The PDK used here is IHP SG13G2 with a modified .lib file: the timing, capacitance and power values were changed, while the .lef, .gds and wire RC files are unchanged. All results below are for the modified .lib, and differ from what the original PDK gives.

File: src/rtl/pin_entry_ctrl.sv
// Keypad front end for the 16-bit hex PIN comparator.
// Collects four digits, strobes them for checking, tracks retries and lockout.
module pin_entry_ctrl #(
  parameter int MAX_TRIES      = 3,
  parameter int TRY_W          = 2,
  parameter int LOCKOUT_CYCLES = 1000,
  parameter int TIMEOUT_CYCLES = 5000
) (
  input  logic             clk,
  input  logic             rst,
  input  logic             key_valid,
  input  logic [3:0]       key_code,
  input  logic             key_enter,
  input  logic             key_clear,
  input  logic             unlock_in,
  output logic [15:0]      pin,
  output logic             pin_valid,
  output logic [2:0]       digit_count,
  output logic [TRY_W-1:0] tries_left,
  output logic             unlocked,
  output logic             locked_out,
  output logic             fail
);

  localparam int LW = $clog2(LOCKOUT_CYCLES + 1);
  localparam int IW = $clog2(TIMEOUT_CYCLES + 1);

  localparam logic [LW-1:0] LOCK_LAST = LW'(LOCKOUT_CYCLES - 1);
  localparam logic [IW-1:0] IDLE_LAST = IW'(TIMEOUT_CYCLES - 1);
  localparam logic [TRY_W-1:0] TRY_MAX = TRY_W'(MAX_TRIES);
  localparam logic [TRY_W-1:0] TRY_ONE = TRY_W'(1);

  // One-hot so each status output is a plain flop bit.
  typedef enum logic [3:0] {
    ENTRY   = 4'b0001,
    CHECK   = 4'b0010,
    OPEN    = 4'b0100,
    LOCKOUT = 4'b1000
  } state_t;

  state_t state;
  state_t state_next;

  logic [LW-1:0] lock_cnt;
  logic [IW-1:0] idle_cnt;
  logic          any_key;
  logic          full;
  logic          lock_done;

  assign any_key   = key_valid | key_enter | key_clear;
  assign full      = (digit_count == 3'd4);
  assign lock_done = (lock_cnt == LOCK_LAST);

  always_ff @(posedge clk) begin
    if (rst) begin
      state <= ENTRY;
    end else begin
      state <= state_next;
    end
  end

  always_comb begin
    state_next = state;
    unique case (state)
      ENTRY: begin
        if (!key_clear && key_enter && full) begin
          state_next = CHECK;
        end
      end
      CHECK: begin
        if (unlock_in) begin
          state_next = OPEN;
        end else if (tries_left == TRY_ONE) begin
          state_next = LOCKOUT;
        end else begin
          state_next = ENTRY;
        end
      end
      OPEN: begin
        if (key_clear) begin
          state_next = ENTRY;
        end
      end
      LOCKOUT: begin
        if (lock_done) begin
          state_next = ENTRY;
        end
      end
      default: state_next = ENTRY;
    endcase
  end

  always_comb begin
    pin_valid  = (state == CHECK);
    unlocked   = (state == OPEN);
    locked_out = (state == LOCKOUT);
  end

  always_ff @(posedge clk) begin
    if (rst) begin
      pin         <= '0;
      digit_count <= '0;
      tries_left  <= TRY_MAX;
      fail        <= 1'b0;
      lock_cnt    <= '0;
      idle_cnt    <= '0;
    end else begin
      fail     <= (state == CHECK) && !unlock_in;
      lock_cnt <= '0;
      idle_cnt <= '0;
      unique case (state)
        ENTRY: begin
          if (key_clear) begin
            pin         <= '0;
            digit_count <= '0;
          end else if (key_enter) begin
            // A short entry is discarded; a full one is held for CHECK.
            if (!full) begin
              pin         <= '0;
              digit_count <= '0;
            end
          end else if (key_valid) begin
            if (!full) begin
              pin         <= {pin[11:0], key_code};
              digit_count <= digit_count + 3'd1;
            end
          end else if (digit_count != 3'd0) begin
            if (idle_cnt == IDLE_LAST) begin
              pin         <= '0;
              digit_count <= '0;
            end else begin
              idle_cnt <= idle_cnt + 1'b1;
            end
          end
          if (any_key) begin
            idle_cnt <= '0;
          end
        end
        CHECK: begin
          pin         <= '0;
          digit_count <= '0;
          if (unlock_in) begin
            tries_left <= TRY_MAX;
          end else begin
            tries_left <= tries_left - TRY_ONE;
          end
        end
        OPEN: begin
        end
        LOCKOUT: begin
          if (lock_done) begin
            tries_left <= TRY_MAX;
          end else begin
            lock_cnt <= lock_cnt + 1'b1;
          end
        end
        default: begin
        end
      endcase
    end
  end

endmodule

File: config.mk
export PLATFORM = ihp-sg13g2
export DESIGN_NAME = pin_entry_ctrl
export DESIGN_NICKNAME = d
export VERILOG_FILES = /design/src/rtl/pin_entry_ctrl.sv
export SDC_FILE = /design/constraint.sdc
export NUM_CORES = 1
export LEC_CHECK = 0
export BUFFER_PORTS_ARGS = -buffer_cell sg13g2_buf_2
export CORE_UTILIZATION = 60
export DETAILED_ROUTE_END_ITERATION = 8
export LIB_FILES = /design/modified/sg13g2_stdcell_typ_1p20V_25C.lib
export PLACE_DENSITY = 0.9
export SLEW_MARGIN = 10
export SYNTH_ARGS = -nofsm -noshare
export SYNTH_HDL_FRONTEND = slang
export SYNTH_SLANG_ARGS = --single-unit
File: constraint.sdc
create_clock -name clk -period 2.5 [get_ports clk]
set_clock_uncertainty 0.05 [all_clocks]
set_input_delay 0.25 -clock clk [delete_from_list [all_inputs] [get_ports clk]]
set_output_delay 0.25 -clock clk [all_outputs]
set_load 0.1 [all_outputs]
File: ihp-sg13g2_excerpts/config.mk
# Excerpt of ihp-sg13g2/config.mk
# The design's config.mk overrides what is set with ?=.
export DONT_USE_CELLS += \
sg13g2_lgcp_1 \
sg13g2_sighold \
sg13g2_slgcp_1 \
sg13g2_dfrbp_2
export IO_PLACER_V ?= Metal2
export IO_PLACER_H ?= Metal3
export CORE_MARGIN ?= 17.5
export PLACE_DENSITY ?= 0.65
export MIN_ROUTING_LAYER    ?= Metal2
export MAX_ROUTING_LAYER    ?= Metal5
File: ihp-sg13g2_excerpts/tech.lef
# Excerpt of ihp-sg13g2/lef/sg13g2_tech.lef
LAYER Metal2
  TYPE ROUTING ;
  DIRECTION VERTICAL ;
  PITCH 0.48 ;
  WIDTH 0.20 ;
END Metal2
LAYER Metal3
  TYPE ROUTING ;
  DIRECTION HORIZONTAL ;
  PITCH 0.42 ;
  WIDTH 0.20 ;
END Metal3
LAYER Metal4
  TYPE ROUTING ;
  DIRECTION VERTICAL ;
  PITCH 0.48 ;
  WIDTH 0.20 ;
END Metal4
LAYER Metal5
  TYPE ROUTING ;
  DIRECTION HORIZONTAL ;
  PITCH 0.42 ;
  WIDTH 0.20 ;
END Metal5
# Excerpt of ihp-sg13g2/lef/sg13g2_stdcell.lef
SITE CoreSite
  CLASS CORE ;
  SIZE 0.48 BY 3.78 ;
END CoreSite
File: ihp-sg13g2_excerpts/setRC.tcl
# Excerpt of ihp-sg13g2/setRC.tcl
# Resistance in kohm and capacitance in pF, per um of wire. Final timing uses extracted values instead.
set_layer_rc -layer Metal2 -resistance 2.53519E-03 -capacitance 1.69121E-04
set_layer_rc -layer Metal3 -resistance 1.54329E-03 -capacitance 1.82832E-04
set_layer_rc -layer Metal4 -resistance 6.31424E-04 -capacitance 1.66454E-04
set_layer_rc -layer Metal5 -resistance 6.84051E-04 -capacitance 8.57431E-05
set_wire_rc -signal -resistance 2.07259E-03 -capacitance 1.73072E-04
set_wire_rc -clock -resistance 2.48603E-03 -capacitance 1.44812E-04
File: ihp-sg13g2_excerpts/modified/cells.lib
/* modified .lib (not the original values) */
/* Excerpt of the modified library that the flow read. Cells: for some kinds of gate, the type with
   the most total area after synthesis of the first run. It also covers part of the worst setup path
   after synthesis of the first run. Delay tables are given for some arcs of that path, cut to the
   rows and columns near its slews and loads. Of an arc's conditions, only those that set its delay
   on the path are kept. Further tables are examples, with their first few index points only.
   Everything else is left out. */
/* /design/modified/sg13g2_stdcell_typ_1p20V_25C.lib (modified) */
library (sg13g2_stdcell_typ_1p20V_25C) {
  delay_model : table_lookup;
  capacitive_load_unit (1,pf);
  leakage_power_unit : "1pW";
  time_unit : "1ns";
  voltage_unit : "1V";
  nom_voltage : 1.2;
  power_lut_template (POWER_7x7ds1) {
    variable_1 : input_transition_time;
    variable_2 : total_output_net_capacitance;
  }
  lu_table_template (TIMING_DELAY_7x7ds1) {
    variable_1 : input_net_transition;
    variable_2 : total_output_net_capacitance;
  }
  power_lut_template (passive_POWER_7x1ds1) {
    variable_1 : input_transition_time;
  }
  cell (sg13g2_a21oi_1) {
    area : 9.072;
    cell_leakage_power : 72.1205;
    pin (Y) {
      direction : "output";
      function : "!((A1*A2)+B1)";
    }
    pin (A1) {
      direction : "input";
      capacitance : 0.00352629;
    }
    pin (A2) {
      direction : "input";
      capacitance : 0.0035679;
    }
    pin (B1) {
      direction : "input";
      capacitance : 0.0033676;
    }
  }
  cell (sg13g2_a21oi_2) {
    area : 14.5152;
    pin (Y) {
      direction : "output";
      function : "!((A1*A2)+B1)";
      timing () {
        related_pin : "A2";
        timing_sense : negative_unate;
        timing_type : combinational;
        cell_rise (TIMING_DELAY_7x7ds1) {
          index_1 ("0.0186, 0.0966");
          index_2 ("0.001, 0.0468");
          values ( \
            "0.0428361, 0.156007", \
            "0.0659808, 0.183839" \
          );
        }
      }
    }
    pin (A1) {
      direction : "input";
      capacitance : 0.00680126;
    }
    pin (A2) {
      direction : "input";
      capacitance : 0.00711393;
    }
    pin (B1) {
      direction : "input";
      capacitance : 0.00659893;
    }
  }
  cell (sg13g2_and2_1) {
    area : 9.072;
    cell_leakage_power : 46.7874;
    pin (X) {
      direction : "output";
      function : "(A*B)";
      timing () {
        related_pin : "A";
        timing_sense : positive_unate;
        timing_type : combinational;
        cell_rise (TIMING_DELAY_7x7ds1) {
          index_1 ("0.0186, 0.0966, 0.174");
          index_2 ("0.001, 0.0234");
          values ( \
            "0.0742532, 0.151292", \
            "0.110306, 0.188434", \
            "0.133964, 0.213018" \
          );
        }
      }
    }
    pin (A) {
      direction : "input";
      capacitance : 0.00264426;
    }
    pin (B) {
      direction : "input";
      capacitance : 0.00263756;
    }
  }
  cell (sg13g2_buf_4) {
    area : 14.5152;
    cell_leakage_power : 121.447;
    pin (X) {
      direction : "output";
      function : "A";
      timing () {
        related_pin : "A";
        timing_sense : positive_unate;
        timing_type : combinational;
        cell_rise (TIMING_DELAY_7x7ds1) {
          index_1 ("0.0186, 0.0966, 0.174");
          index_2 ("0.001, 0.0936");
          values ( \
            "0.0552729, 0.114248", \
            "0.0877984, 0.147696", \
            "0.110814, 0.172641" \
          );
        }
      }
    }
    pin (A) {
      direction : "input";
      capacitance : 0.00484982;
    }
  }
  cell (sg13g2_dfrbpq_1) {
    area : 48.9888;
    cell_leakage_power : 234.837;
    pin (Q) {
      direction : "output";
      function : "IQ";
      timing () {
        related_pin : "CLK";
        timing_sense : non_unate;
        timing_type : rising_edge;
        cell_rise (TIMING_DELAY_7x7ds1) {
          index_1 ("0.0186, 0.0966");
          index_2 ("0.108, 0.18");
          values ( \
            "0.474535, 0.681679", \
            "0.514038, 0.721314" \
          );
        }
      }
    }
    pin (CLK) {
      direction : "input";
      capacitance : 0.00354519;
      internal_power () {
        rise_power (passive_POWER_7x1ds1) {
          index_1 ("0.0186, 0.0966");
          values ( \
            "0.00618621, 0.00596988" \
          );
        }
      }
    }
    pin (D) {
      direction : "input";
      capacitance : 0.00181711;
    }
    pin (RESET_B) {
      direction : "input";
      capacitance : 0.00651092;
    }
    ff (IQ,IQN) {
      clear : "RESET_B'";
      clocked_on : "CLK";
      next_state : "D";
    }
  }
  cell (sg13g2_inv_1) {
    area : 5.4432;
    cell_leakage_power : 43.4722;
    pin (Y) {
      direction : "output";
      function : "!(A)";
      timing () {
        related_pin : "A";
        timing_sense : negative_unate;
        timing_type : combinational;
        cell_rise (TIMING_DELAY_7x7ds1) {
          index_1 ("0.0186, 0.0966, 0.174");
          index_2 ("0.001, 0.0234");
          values ( \
            "0.0205647, 0.0848969", \
            "0.0398334, 0.127379", \
            "0.0494593, 0.16103" \
          );
        }
      }
    }
    pin (A) {
      direction : "input";
      capacitance : 0.00341227;
    }
  }
  cell (sg13g2_mux2_1) {
    area : 18.144;
    cell_leakage_power : 184.754;
    pin (X) {
      direction : "output";
      function : "(!S*A0)+(S*A1)";
      timing () {
        related_pin : "S";
        timing_sense : negative_unate;
        timing_type : combinational;
        when : "(A0 * !A1)";
        cell_fall (TIMING_DELAY_7x7ds1) {
          index_1 ("0.0966, 0.174, 0.3294");
          index_2 ("0.001, 0.0234");
          values ( \
            "0.141033, 0.195158", \
            "0.158478, 0.212505", \
            "0.183501, 0.237606" \
          );
        }
      }
    }
    pin (A0) {
      direction : "input";
      capacitance : 0.0035313;
    }
    pin (A1) {
      direction : "input";
      capacitance : 0.00366345;
    }
    pin (S) {
      direction : "input";
      capacitance : 0.00641389;
    }
  }
  cell (sg13g2_nand2b_1) {
    area : 9.072;
    pin (Y) {
      direction : "output";
      function : "!(!A_N*B)";
      timing () {
        related_pin : "B";
        timing_sense : negative_unate;
        timing_type : combinational;
        cell_fall (TIMING_DELAY_7x7ds1) {
          index_1 ("0.3294, 0.6408");
          index_2 ("0.001, 0.0234, 0.039");
          values ( \
            "0.133491, 0.354673, 0.463248", \
            "0.168802, 0.467546, 0.601202" \
          );
        }
      }
    }
    pin (A_N) {
      direction : "input";
      capacitance : 0.00215249;
    }
    pin (B) {
      direction : "input";
      capacitance : 0.00290436;
    }
  }
  cell (sg13g2_nand4_1) {
    area : 10.8864;
    cell_leakage_power : 61.3531;
    pin (Y) {
      direction : "output";
      function : "!(A*B*C*D)";
      internal_power () {
        related_pin : "D";
        rise_power (POWER_7x7ds1) {
          index_1 ("0.0186, 0.0966");
          index_2 ("0.001, 0.0234");
          values ( \
            "0.00197785, 0.00194608", \
            "0.0018065, 0.00187558" \
          );
        }
      }
    }
    pin (A) {
      direction : "input";
      capacitance : 0.00275619;
    }
    pin (B) {
      direction : "input";
      capacitance : 0.00288993;
    }
    pin (C) {
      direction : "input";
      capacitance : 0.00290791;
    }
    pin (D) {
      direction : "input";
      capacitance : 0.00287937;
    }
  }
  cell (sg13g2_nor2_1) {
    area : 7.2576;
    cell_leakage_power : 41.4618;
    pin (Y) {
      direction : "output";
      function : "!(A+B)";
      internal_power () {
        related_pin : "B";
        rise_power (POWER_7x7ds1) {
          index_1 ("0.0186, 0.0966");
          index_2 ("0.001, 0.0234");
          values ( \
            "0.00124528, 0.00147819", \
            "0.00119877, 0.00133699" \
          );
        }
      }
    }
    pin (A) {
      direction : "input";
      capacitance : 0.00389207;
    }
    pin (B) {
      direction : "input";
      capacitance : 0.0037364;
    }
  }
  cell (sg13g2_nor4_1) {
    area : 10.8864;
    pin (Y) {
      direction : "output";
      function : "!(A+B+C+D)";
      timing () {
        related_pin : "C";
        timing_sense : negative_unate;
        timing_type : combinational;
        cell_rise (TIMING_DELAY_7x7ds1) {
          index_1 ("0.0966, 0.174");
          index_2 ("0.001, 0.0234");
          values ( \
            "0.108194, 0.347444", \
            "0.123307, 0.369233" \
          );
        }
      }
    }
    pin (A) {
      direction : "input";
      capacitance : 0.00382304;
    }
    pin (B) {
      direction : "input";
      capacitance : 0.00384384;
    }
    pin (C) {
      direction : "input";
      capacitance : 0.00380458;
    }
    pin (D) {
      direction : "input";
      capacitance : 0.00362572;
    }
  }
  cell (sg13g2_o21ai_1) {
    area : 9.072;
    cell_leakage_power : 46.8568;
    pin (Y) {
      direction : "output";
      function : "!((A1+A2)*B1)";
      timing () {
        related_pin : "A1";
        timing_sense : negative_unate;
        timing_type : combinational;
        cell_rise (TIMING_DELAY_7x7ds1) {
          index_1 ("0.0186, 0.0966");
          index_2 ("0.001, 0.0234");
          values ( \
            "0.0761993, 0.254935", \
            "0.108697, 0.291876" \
          );
        }
      }
    }
    pin (A1) {
      direction : "input";
      capacitance : 0.0032704;
    }
    pin (A2) {
      direction : "input";
      capacitance : 0.00324038;
    }
    pin (B1) {
      direction : "input";
      capacitance : 0.00311334;
    }
  }
  cell (sg13g2_or4_1) {
    area : 14.5152;
    cell_leakage_power : 89.3585;
    pin (X) {
      direction : "output";
      function : "(A+B+C+D)";
      timing () {
        related_pin : "A";
        timing_sense : positive_unate;
        timing_type : combinational;
        cell_rise (TIMING_DELAY_7x7ds1) {
          index_1 ("0.0186, 0.0966, 0.174");
          index_2 ("0.001, 0.0234, 0.039");
          values ( \
            "0.051338, 0.104265, 0.137846", \
            "0.0840788, 0.13689, 0.170482", \
            "0.106703, 0.160453, 0.193922" \
          );
        }
      }
    }
    pin (A) {
      direction : "input";
      capacitance : 0.00323481;
    }
    pin (B) {
      direction : "input";
      capacitance : 0.00312144;
    }
    pin (C) {
      direction : "input";
      capacitance : 0.00308049;
    }
    pin (D) {
      direction : "input";
      capacitance : 0.00297786;
    }
  }
  cell (sg13g2_tiehi) {
    area : 7.2576;
    cell_leakage_power : 37.1623;
    pin (L_HI) {
      direction : "output";
      function : "1";
    }
  }
  cell (sg13g2_xnor2_1) {
    area : 14.5152;
    cell_leakage_power : 91.5405;
    pin (Y) {
      direction : "output";
      function : "!(A^B)";
      timing () {
        related_pin : "A";
        timing_sense : non_unate;
        timing_type : combinational;
        cell_rise (TIMING_DELAY_7x7ds1) {
          index_1 ("0.0186, 0.0966, 0.174");
          index_2 ("0.001, 0.0234, 0.039");
          values ( \
            "0.0614676, 0.210649, 0.312272", \
            "0.0925897, 0.246999, 0.349033", \
            "0.111923, 0.278395, 0.381311" \
          );
        }
      }
    }
    pin (A) {
      direction : "input";
      capacitance : 0.00494718;
    }
    pin (B) {
      direction : "input";
      capacitance : 0.00447771;
    }
  }
}
(results with the modified .lib)
**Word level (Yosys, flattened, before mapping)**

Index checks and enable logic that the tools add are counted.

- Output and inout bits: 25
- Flip-flop bits (word level): 49

- Equality and inequality tests: 15
- Muxes and demuxes: 25
- Bitwise logic cells: 5
- Reductions and logical operators: 13
- $add $sub $neg: 4

Operator list:

| cell | count |
|---|---|
| two-way mux 16 bit | 7 |
| case mux 16 bit (2 select lines) | 1 |
| two-way mux 3 bit | 7 |
| two-way mux 4 bit | 5 |
| case mux 4 bit (4 select lines) | 1 |
| adder 13 x 1 -> 13 bit (second input constant) | 1 |
| == test 13 bit (second input constant) | 1 |
| adder 10 x 1 -> 10 bit (second input constant) | 1 |
| == test 10 bit (second input constant) | 1 |
| != test 5 bit (second input constant) | 2 |
| != test 4 bit (second input constant) | 2 |
| OR reduction 8 bit | 1 |
| case mux 3 bit (2 select lines) | 1 |
| AND reduction 5 bit | 1 |
| == test 4 x 1 -> 1 bit (second input constant) | 1 |
| == test 4 x 2 -> 1 bit (second input constant) | 1 |
| == test 4 x 3 -> 1 bit (second input constant) | 1 |
| == test 4 bit (second input constant) | 1 |
| two-way mux 2 bit | 2 |
| != test 2 bit (second input constant) | 2 |
| case mux 2 bit (2 select lines) | 1 |
| nonzero test 2 bit | 2 |
| adder 3 x 1 -> 3 bit (second input constant) | 1 |
| == test 3 bit (second input constant) | 1 |
| other kinds (11) | 17 |

**Longest topological paths before layout**

Gate-level depths: netlist of the first run.

- Word-level depth: 7
- Gate-level depth with buffers: 7
- Depth with buffers taken out: 6

**Worst setup path before layout of the first run**

Ideal clock, no wire load.

- Kind: flip-flop to flip-flop
- From: reg digit_count[2]
- To: reg pin[0]
- Data required time: 2325 ps
- Library setup time: 125 ps
- Stages on the path, launching flop included: 6
- Arrival time: 1391 ps
- Path slack: 934 ps
- Path buffers: 0
- Path through: dfrbpq_1 nand2b_1 nor4_1 nor3_2 a21oi_2 mux2_1

- Longest elaborated chain between the ends: 3
- Elaborated cells between the ends (all ways): 6

Ends and longest elaborated chain:

| item | RTL line | text |
|---|---|---|
| start: declaration | 18 | `output logic [2:0] digit_count,` |
| start signal: assignment | 125 | `digit_count <= digit_count + 3'd1;` |
| == test 3 bit / nonzero test 3 bit (equally long branches) | 51, 127 |  |
| != test 4 bit (no source line) / != test 5 bit (equally long branches) | n/a |  |
| AND reduction 5 bit (no source line) (*) | n/a |  |
| end signal: assignment | 124 | `pin <= {pin[11:0], key_code};` |
| end: declaration | 16 | `output logic [15:0] pin,` |

Mark *: on every way between the ends. The rest lies on a longest branch, timed or not.
A chain may end at the register's enable or synchronous reset.

**Worst setup path after layout of the first run**

- From: reg state[3]
- To: out pin_valid

- Longest elaborated chain between the ends: 1

Ends and longest elaborated chain:

| item | RTL line | text |
|---|---|---|
| start: declaration | 41 | `state_t state;` |
| start signal: assignment | 58 | `state <= state_next;` |
| == test 4 x 2 -> 1 bit | 94 | `pin_valid = (state == CHECK);` |
| end: declaration | 17 | `output logic pin_valid,` |

Every way passes these cells.

**Use of the excerpt's cells after synthesis of the first run**

Instances and area:

| cell | count | area (sq um) |
|---|---|---|
| dfrbpq_1 | 49 | 2400.5 |
| nor2_1 | 31 | 225.0 |
| nand4_1 | 17 | 185.1 |
| xnor2_1 | 12 | 174.2 |
| o21ai_1 | 18 | 163.3 |
| a21oi_1 | 15 | 136.1 |
| nand2b_1 | 10 | 90.7 |
| and2_1 | 9 | 81.6 |
| mux2_1 | 4 | 72.6 |
| buf_4 | 3 | 43.5 |
| inv_1 | 8 | 43.5 |
| nor4_1 | 3 | 32.7 |
| a21oi_2 | 2 | 29.0 |
| or4_1 | 2 | 29.0 |
| tiehi | 1 | 7.3 |
| types not in the excerpt (20) | 71 | 780.2 |
| all cells | 255 | 4494.3 |

**Cell delays on the worst setup path before layout of the first run**

Ideal clock, no wire load.

- Kind: flip-flop to flip-flop
- Clock arrival at the launching flip-flop: 0.0000 ns

Arcs:

| cell | arc | edges | input slew (ns) | load (pF) | arc delay (ns) | output arrival (ns) |
|---|---|---|---|---|---|---|
| dfrbpq_1 | CLK -> Q | rise -> rise | 0.0000 | 0.1160 | 0.4881 | 0.4881 |
| nand2b_1 | B -> Y | rise -> fall | 0.4934 | 0.0066 | 0.2180 | 0.7061 |
| nor4_1 | C -> Y | fall -> rise | 0.1537 | 0.0144 | 0.2654 | 0.9715 |
| nor3_2 | B -> Y | rise -> fall | 0.2852 | 0.0238 | 0.1257 | 1.0972 |
| a21oi_2 | A2 -> Y | fall -> rise | 0.0876 | 0.0293 | 0.1359 | 1.2331 |
| mux2_1 | S -> X | rise -> fall | 0.1623 | 0.0018 | 0.1578 | 1.3909 |

- Arrival time: 1.3909 ns
- Data required time: 2.3252 ns
- Path slack: 0.9342 ns

(results with the modified .lib)
==> results of run 1 <==
## registers in the layout, summed over array words and instances, names as in the netlist
register and flops:
pin 16, idle_cnt 13, lock_cnt 10, state 4
digit_count 3, tries_left 2, fail 1
## worst reg2reg max path, stage delays in order, from the launching register on
cell	delay, ns
dfrbpq_1	0.24
nand3_1	0.34
nor4_2	0.20
a21o_2	0.18
or4_2	0.12
buf_1	0.15
nor2_1	0.06
## where the power goes
group	internal, mW	switching (mW)
logic	0.0137	0.0459
registers	0.591	0.00221
clock network	0.165	0.209
total	0.769	0.257
## path summary, 6_finish.rpt
kind	startpoint	to	slack, ns	cells after the start
hold / removal	unlock_in	fail$_SDFF_PP0_	0.17	2
hold reg to reg	idle_cnt[0]$_SDFF_PP0_	idle_cnt[0]$_SDFF_PP0_	0.27	1
setup / recovery	state[3]$_SDFFE_PP0P_	pin_valid	0.96	4
setup reg to reg	idle_cnt[0]$_SDFF_PP0_	idle_cnt[7]$_SDFF_PP0_	1.04	6
## cells in the final DEF (no fill, tap or decap)
cell,count
a21o_1,1
a21o_2,1
a21oi_1,15
a21oi_2,2
a221oi_1,1
and2_1,9
and3_1,2
and4_1,2
buf_1,11
buf_2,41
buf_4,9
dfrbpq_1,49
inv_1,8
mux2_1,4
nand2_1,13
nand2_2,1
nand2b_1,10
nand3_1,9
nand3b_1,6
nand4_1,17
nor2_1,31
nor2_2,2
nor2b_1,7
nor3_1,5
nor3_2,2
nor4_1,3
nor4_2,1
o21ai_1,18
or2_1,1
or3_1,1
or4_1,2
or4_2,1
tiehi,49
xnor2_1,12
xor2_1,10
## logic make-up after synthesis
logic type             count (synthesis)  synth area share
AO/OA/AOI/OAI                         38           0.08236
XOR/XNOR                              22           0.07105
buffers and inverters                 16           0.03109
flip-flops                            49            0.5341
multiplexers                           4           0.01615
other                                  1          0.001615
AND/OR/NAND/NOR                      125            0.2636
## area by class of cell
class / count / area, um^2 / share of cell area
Clock buffer: 16 / 194.1 / 0.03643
Multi-Input combinational cell: 189 / 1947 / 0.3653
Tie cell: 49 / 355.6 / 0.06673
Inverter: 8 / 43.55 / 0.008172
Sequential cell: 49 / 2400 / 0.4505
Timing Repair Buffer: 45 / 388.3 / 0.07286
## per-layer routing
layer,vias up,track usage
Metal5,-,0
Metal4,0,0
Metal3,57,0.1034
Metal2,891,0.1913
Metal1,1074,-
## metrics by stage
stage / worst slack [ns] / util / hold slack (ns) / instance area [um^2] / std cells
6_report: 0.9580 / 0.7458 / 0.1682 / 5329 / 356
5_1_grt: 0.8454 / 0.7458 / 0.1517 / 5329 / 356
4_1_cts: 0.9511 / 0.7458 / 0.1613 / 5329 / 356
3_5_place_dp: 1.041 / 0.7186 / 0.2655 / 5135 / 340
3_3_place_gp: 1.071 / 0.7186 / 0.2472 / 5135 / 340
2_1_floorplan: 0.9342 / - / 0.2354 / 4843 / 303
==> impl_metrics.yaml, run 1 <==
sta:
  drv_slew: 0
  period_needed_ns: 1.542
  slew_headroom: 0.8673
  finalCritPeriodShare: 0.6168
  drv_fanout: 0
  timing.setup.tns_ns: 0
  setup_viol: 0
  rsz0062_at_grt: "no"
  finalHoldViolCount: 0
  max_slew.worst_pin.slew_ns: 0.3328
  timing.fmax_mhz: 648.5
die:
  num_io_pins: 35
  initial_core_util: 0.6290
  core_mm2: 0.007145
  num_rows: 22
  fp.dieW_um: 121.5
  dieHeight_um: 121.5
  dieArea_mm2: 0.01477
  taps: 0
synth:
  synthCells: 255
  ys_seq_area_frac: 0.5341
  yosysTopAreaCell: "dfrbpq_1"
  synth_cell_types: 35
  synth_common_cells: "dfrbpq_1 (49), nor2_1 (31), o21ai_1 (18), nand4_1 (17), a21oi_1 (15)"
  ys_warn_count: 1
  synth.cell_area_mm2: 0.004494
  synthTopCellsByArea: "dfrbpq_1 (53%), nor2_1 (5.0%), nand4_1 (4.1%)"
  ys_ff_latch: 49
  avgSynthCellArea_um2: 17.62
  synth_flop_cell: "dfrbpq_1"
  synth_most_common_cell: "dfrbpq_1"
  netlist.area_leader.share: 0.5341
clocking:
  cts-resized-gates: 0
  ctsHoldBuffers: 0
  clkTransAtPathRegs_ns: 0.04
  cts-root-buf: "buf_4"
  cts_sinks: 49
  cts_tree: "built"
  htreeDepth: 3
  post-cts-setup-buffers: 0
  clock_path_buffers: 2
  numCtsBuffers: 9
  clock_latency_ns: 0.19
power:
  leakagePower_nw: 78.88
  p_total_mw: 1.027
  ir_worst_vdd_mv: 2.668
  cellPowerDensity_mw_per_mm2: 192.7
global_route:
  grt_use_total: 0.07107
  grt_pass1_wl_mm: 11.67
  grt_pass1_vias: 1977
  grt_max_degree: 9
  grt-ovfl-total: 0
  antenna_found_initial: 0
placed_design:
  routabilityCongestion: 0.4813
  dp_hpwl_mm: 5.770
  port_buffers: 34
drt:
  vias: 2022
  totalWireLength_mm: 7.464
  via_per_inst: 5.680
  wirelength_metal2_mm: 4.160
  drt-initial-drc-count: 85
  routed.top_layer: "Metal4"
  first_pass_iters: 4
  ant_nets: 0
  wl_metal4_um: 234
  drc: 0
  post_drt_wl_per_cell_um: 20.97
  wl_metal3_mm: 3.068
worst_setup_path:
  startpoint_type: "flip-flop"
  end_kind: "output port"
  path_cells: "nor2_1, nand2_1, inv_1, buf_2"
  crit_path_max_incr_delay_ns: 0.31
  crit_fanout: 7
  cpLargestDelayFamily: "simple AND/OR/NAND/NOR gates"
  worst_path_max_delay_cell: "nand2_1"
  crit_buf_inv: 2
  arrival_ns: 1.24
  cp_data_required_time_ns: 2.20
  path_class: "reg2out"
worst_hold_path:
  min_path_type: "in2reg"
final_layout:
  nets: 361
  drive_gt1_frac: 0.1685
  area_growth_pct: 18.57
  n_antenna_cell: 0
  fillers: 325
outcome:
  status: "completed"
run:
  cap_violations: 0
Note: power is estimated with default switching activity, not from simulation.
==> run 2: changes to the inputs <==
--- a/config.mk
+++ b/config.mk
@@ -5,11 +5,12 @@
 export SDC_FILE = /design/constraint.sdc
 export NUM_CORES = 1
 export LEC_CHECK = 0
+export ABC_AREA = 1
 export BUFFER_PORTS_ARGS = -buffer_cell sg13g2_buf_2
-export CORE_UTILIZATION = 60
+export CORE_UTILIZATION = 57
 export DETAILED_ROUTE_END_ITERATION = 8
 export LIB_FILES = /design/modified/sg13g2_stdcell_typ_1p20V_25C.lib
-export PLACE_DENSITY = 0.9
+export PLACE_DENSITY = 0.86
 export SLEW_MARGIN = 10
 export SYNTH_ARGS = -nofsm -noshare
 export SYNTH_HDL_FRONTEND = slang
==> constraint.sdc (replaced) <==
create_clock -name clk -period 1.58 [get_ports clk]
set_clock_uncertainty 0.05 [all_clocks]
set_input_delay 0.158 -clock clk [delete_from_list [all_inputs] [get_ports clk]]
set_output_delay 0.158 -clock clk [all_outputs]
set_load 0.1 [all_outputs]
(results with the modified .lib)
==> impl_metrics.yaml, run 2 <==
outcome:
  status: "completed"
worst_setup_path:
  crit_path_end: "lock_cnt[9]$_SDFF_PP0_"
  reg2regPathDepth: 9
  path_class: "reg2reg"
  cp_data_required_time_ns: 1.60
  reg2reg_setup_slack_ns: 0.14
  arrival_ns: 1.46
  r2r_end: "lock_cnt[9]$_SDFF_PP0_"
  crit_fanout: 4
  startpoint_type: "flip-flop"
  cp-startpoint: "lock_cnt[0]$_SDFF_PP0_"
  rr_startpoint: "lock_cnt[0]$_SDFF_PP0_"
  end_kind: "flip-flop"
global_route:
  grt_pass1_wl_mm: 12.09
  grt_use_total: 0.06920
  grt_pass1_vias: 2082
  antenna_found_initial: 0
  grt_max_degree: 9
  grt-ovfl-total: 0
final_layout:
  fin_util: 0.7094
  reg.largest.list: "pin (16), idle_cnt (13), lock_cnt (10)"
  regMostFlops: "pin"
  mostFrequentLayoutCells: "nor3_1 (62), tiehi (49), dfrbpq_1 (48)"
  nets: 407
  largest_register_ff_count: 16
  design_area_mm2: 0.005418
  fillers: 391
  area_growth_pct: 21.63
  drive_gt1_frac: 0.1990
  final_common_cell: "nor3_1"
  n_antenna_cell: 0
synth:
  synthTopCellsByArea: "dfrbpq_1 (54%), nor3_1 (13%), nor2_1 (6.8%)"
  synth_most_common_cell: "nor3_1"
  synthMuxAreaShare: 0
  synth_cell_types: 25
  synth_xor_area_frac: 0.003259
  netlist.area_leader.share: 0.5389
  synthCells: 293
  synth_comb_area_leader: "simple AND/OR/NAND/NOR gates"
  yosysTopAreaCell: "dfrbpq_1"
  synth_flop_cell: "dfrbpq_1"
  synth_common_cells: "nor3_1 (65), dfrbpq_1 (49), nor2_1 (42), inv_1 (35), nand2_1 (25)"
  ys_ff_latch: 49
  avgSynthCellArea_um2: 15.20
  yosys.area_share.simple: 0.3711
  ys_seq_area_frac: 0.5389
  synth.cell_area_mm2: 0.004454
  synth_compound_area_frac: 0.02566
  ys_warn_count: 1
clocking:
  ctsHoldBuffers: 0
  clkTransAtPathRegs_ns: 0.04
  clock_latency_ns: 0.19
  clock_path_buffers: 2
  cts_tree: "built"
  htreeDepth: 3
  cts-root-buf: "buf_4"
  cts_sinks: 49
  numCtsBuffers: 9
drt:
  vias: 2125
  drt-initial-drc-count: 122
  totalWireLength_mm: 7.411
  via_per_inst: 5.286
  post_drt_wl_per_cell_um: 18.44
  first_pass_iters: 4
  ant_nets: 0
  drc: 0
sta:
  slew_headroom: 0.8903
  period_needed_ns: 1.439
  finalHoldViolCount: 0
  timing.setup.tns_ns: 0
  timing.fmax_mhz: 694.9
  setup_viol: 0
  drv_slew: 0
  max_slew.worst_pin.slew_ns: 0.2750
  finalCritPeriodShare: 0.9108
  whs_ns: 0.05206
  drv_fanout: 0
power:
  p_total_mw: 2.002
  leakagePower_nw: 91.31
  cellPowerDensity_mw_per_mm2: 369.5
  ir_worst_vdd_mv: 3.742
die:
  dieArea_mm2: 0.01523
  fp.dieW_um: 123.4
  taps: 0
  core_mm2: 0.007637
  num_rows: 23
  initial_core_util: 0.5833
  dieHeight_um: 123.4
  num_io_pins: 35
placed_design:
  routabilityCongestion: 0.4984
  dp_hpwl_mm: 5.884
  dpl_cell_area_mm2: 0.005187
  port_buffers: 34
worst_hold_path:
  min_path_type: "in2reg"
run:
  cap_violations: 0
-- run 2: what timing repair did --
action / in CTS / in global routing
hold endpoints to repair: 0 / 0
setup buffers: 0 / 2
gates resized for setup: 0 / 5
setup endpoints to repair: 0 / 12
-- run 2: layout make-up --
type	instances	area (um^2)	share of cell area
sequential	49	2402	0.4434
tie	49	355.6	0.06564
inverter	35	192.3	0.03550
clock buffer	16	194.1	0.03583
timing repair buffer	54	466.3	0.08607
multi-input combinational	199	1807	0.3336
-- run 2: metrics by stage --
step	std cells	setup slack, ns
floorplan	341	0.02497
global placement	384	0.1450
detailed placement	384	0.09045
CTS	400	0.06361
global route	402	-0.01337
finish	402	0.1410
-- run 2: cell families (layout without fill, tap and decap cells) --
family	count (synthesis)	count (layout)
AO/OA/AOI/OAI	12	12
flip-flops	49	49
buffers and inverters	44	105
XOR/XNOR	1	1
AND/OR/NAND/NOR	186	186
other	1	49
-- run 2: worst min path at each step --
| stage | start | endpoint | slack, ns | cells past startpoint |
|---|---|---|---|---|
| final | unlock_in | fail$_SDFF_PP0_ | 0.05 | 2 |
| after global routing | unlock_in | fail$_SDFF_PP0_ | 0.03 | 2 |
| after CTS | unlock_in | fail$_SDFF_PP0_ | 0.04 | 2 |
| after detailed placement | lock_cnt[0]$_SDFF_PP0_ | lock_cnt[0]$_SDFF_PP0_ | 0.22 | 1 |
| after global placement | lock_cnt[0]$_SDFF_PP0_ | lock_cnt[0]$_SDFF_PP0_ | 0.22 | 1 |
| after floorplan | unlock_in | fail$_SDFF_PP0_ | 0.17 | 1 |
-- run 2: per-layer routing --
layer / vias to the layer above / GRT usage / routed length (um)
Metal4: 0 / 0 / 238
Metal1: 1162 / - / -
Metal5: - / 0 / 0
Metal2: 915 / 0.1887 / 4107
Metal3: 48 / 0.09986 / 3065
-- run 2: worst max-delay path: stages (launching register included) --
cell and delay (ns):
dfrbpq_1 0.21, and2_1 0.15, nand2_2 0.14, nor3_2 0.14, nand2_2 0.12, nor2b_1 0.13, nand2_2 0.11, nor2b_1 0.11
and2_1 0.13, nor3_1 0.03
-- run 2: where the power goes --
part / switching, mW / internal (mW)
sequential: 0.0288 / 0.977
combinational: 0.345 / 0.0754
clock: 0.316 / 0.260
total: 0.690 / 1.31
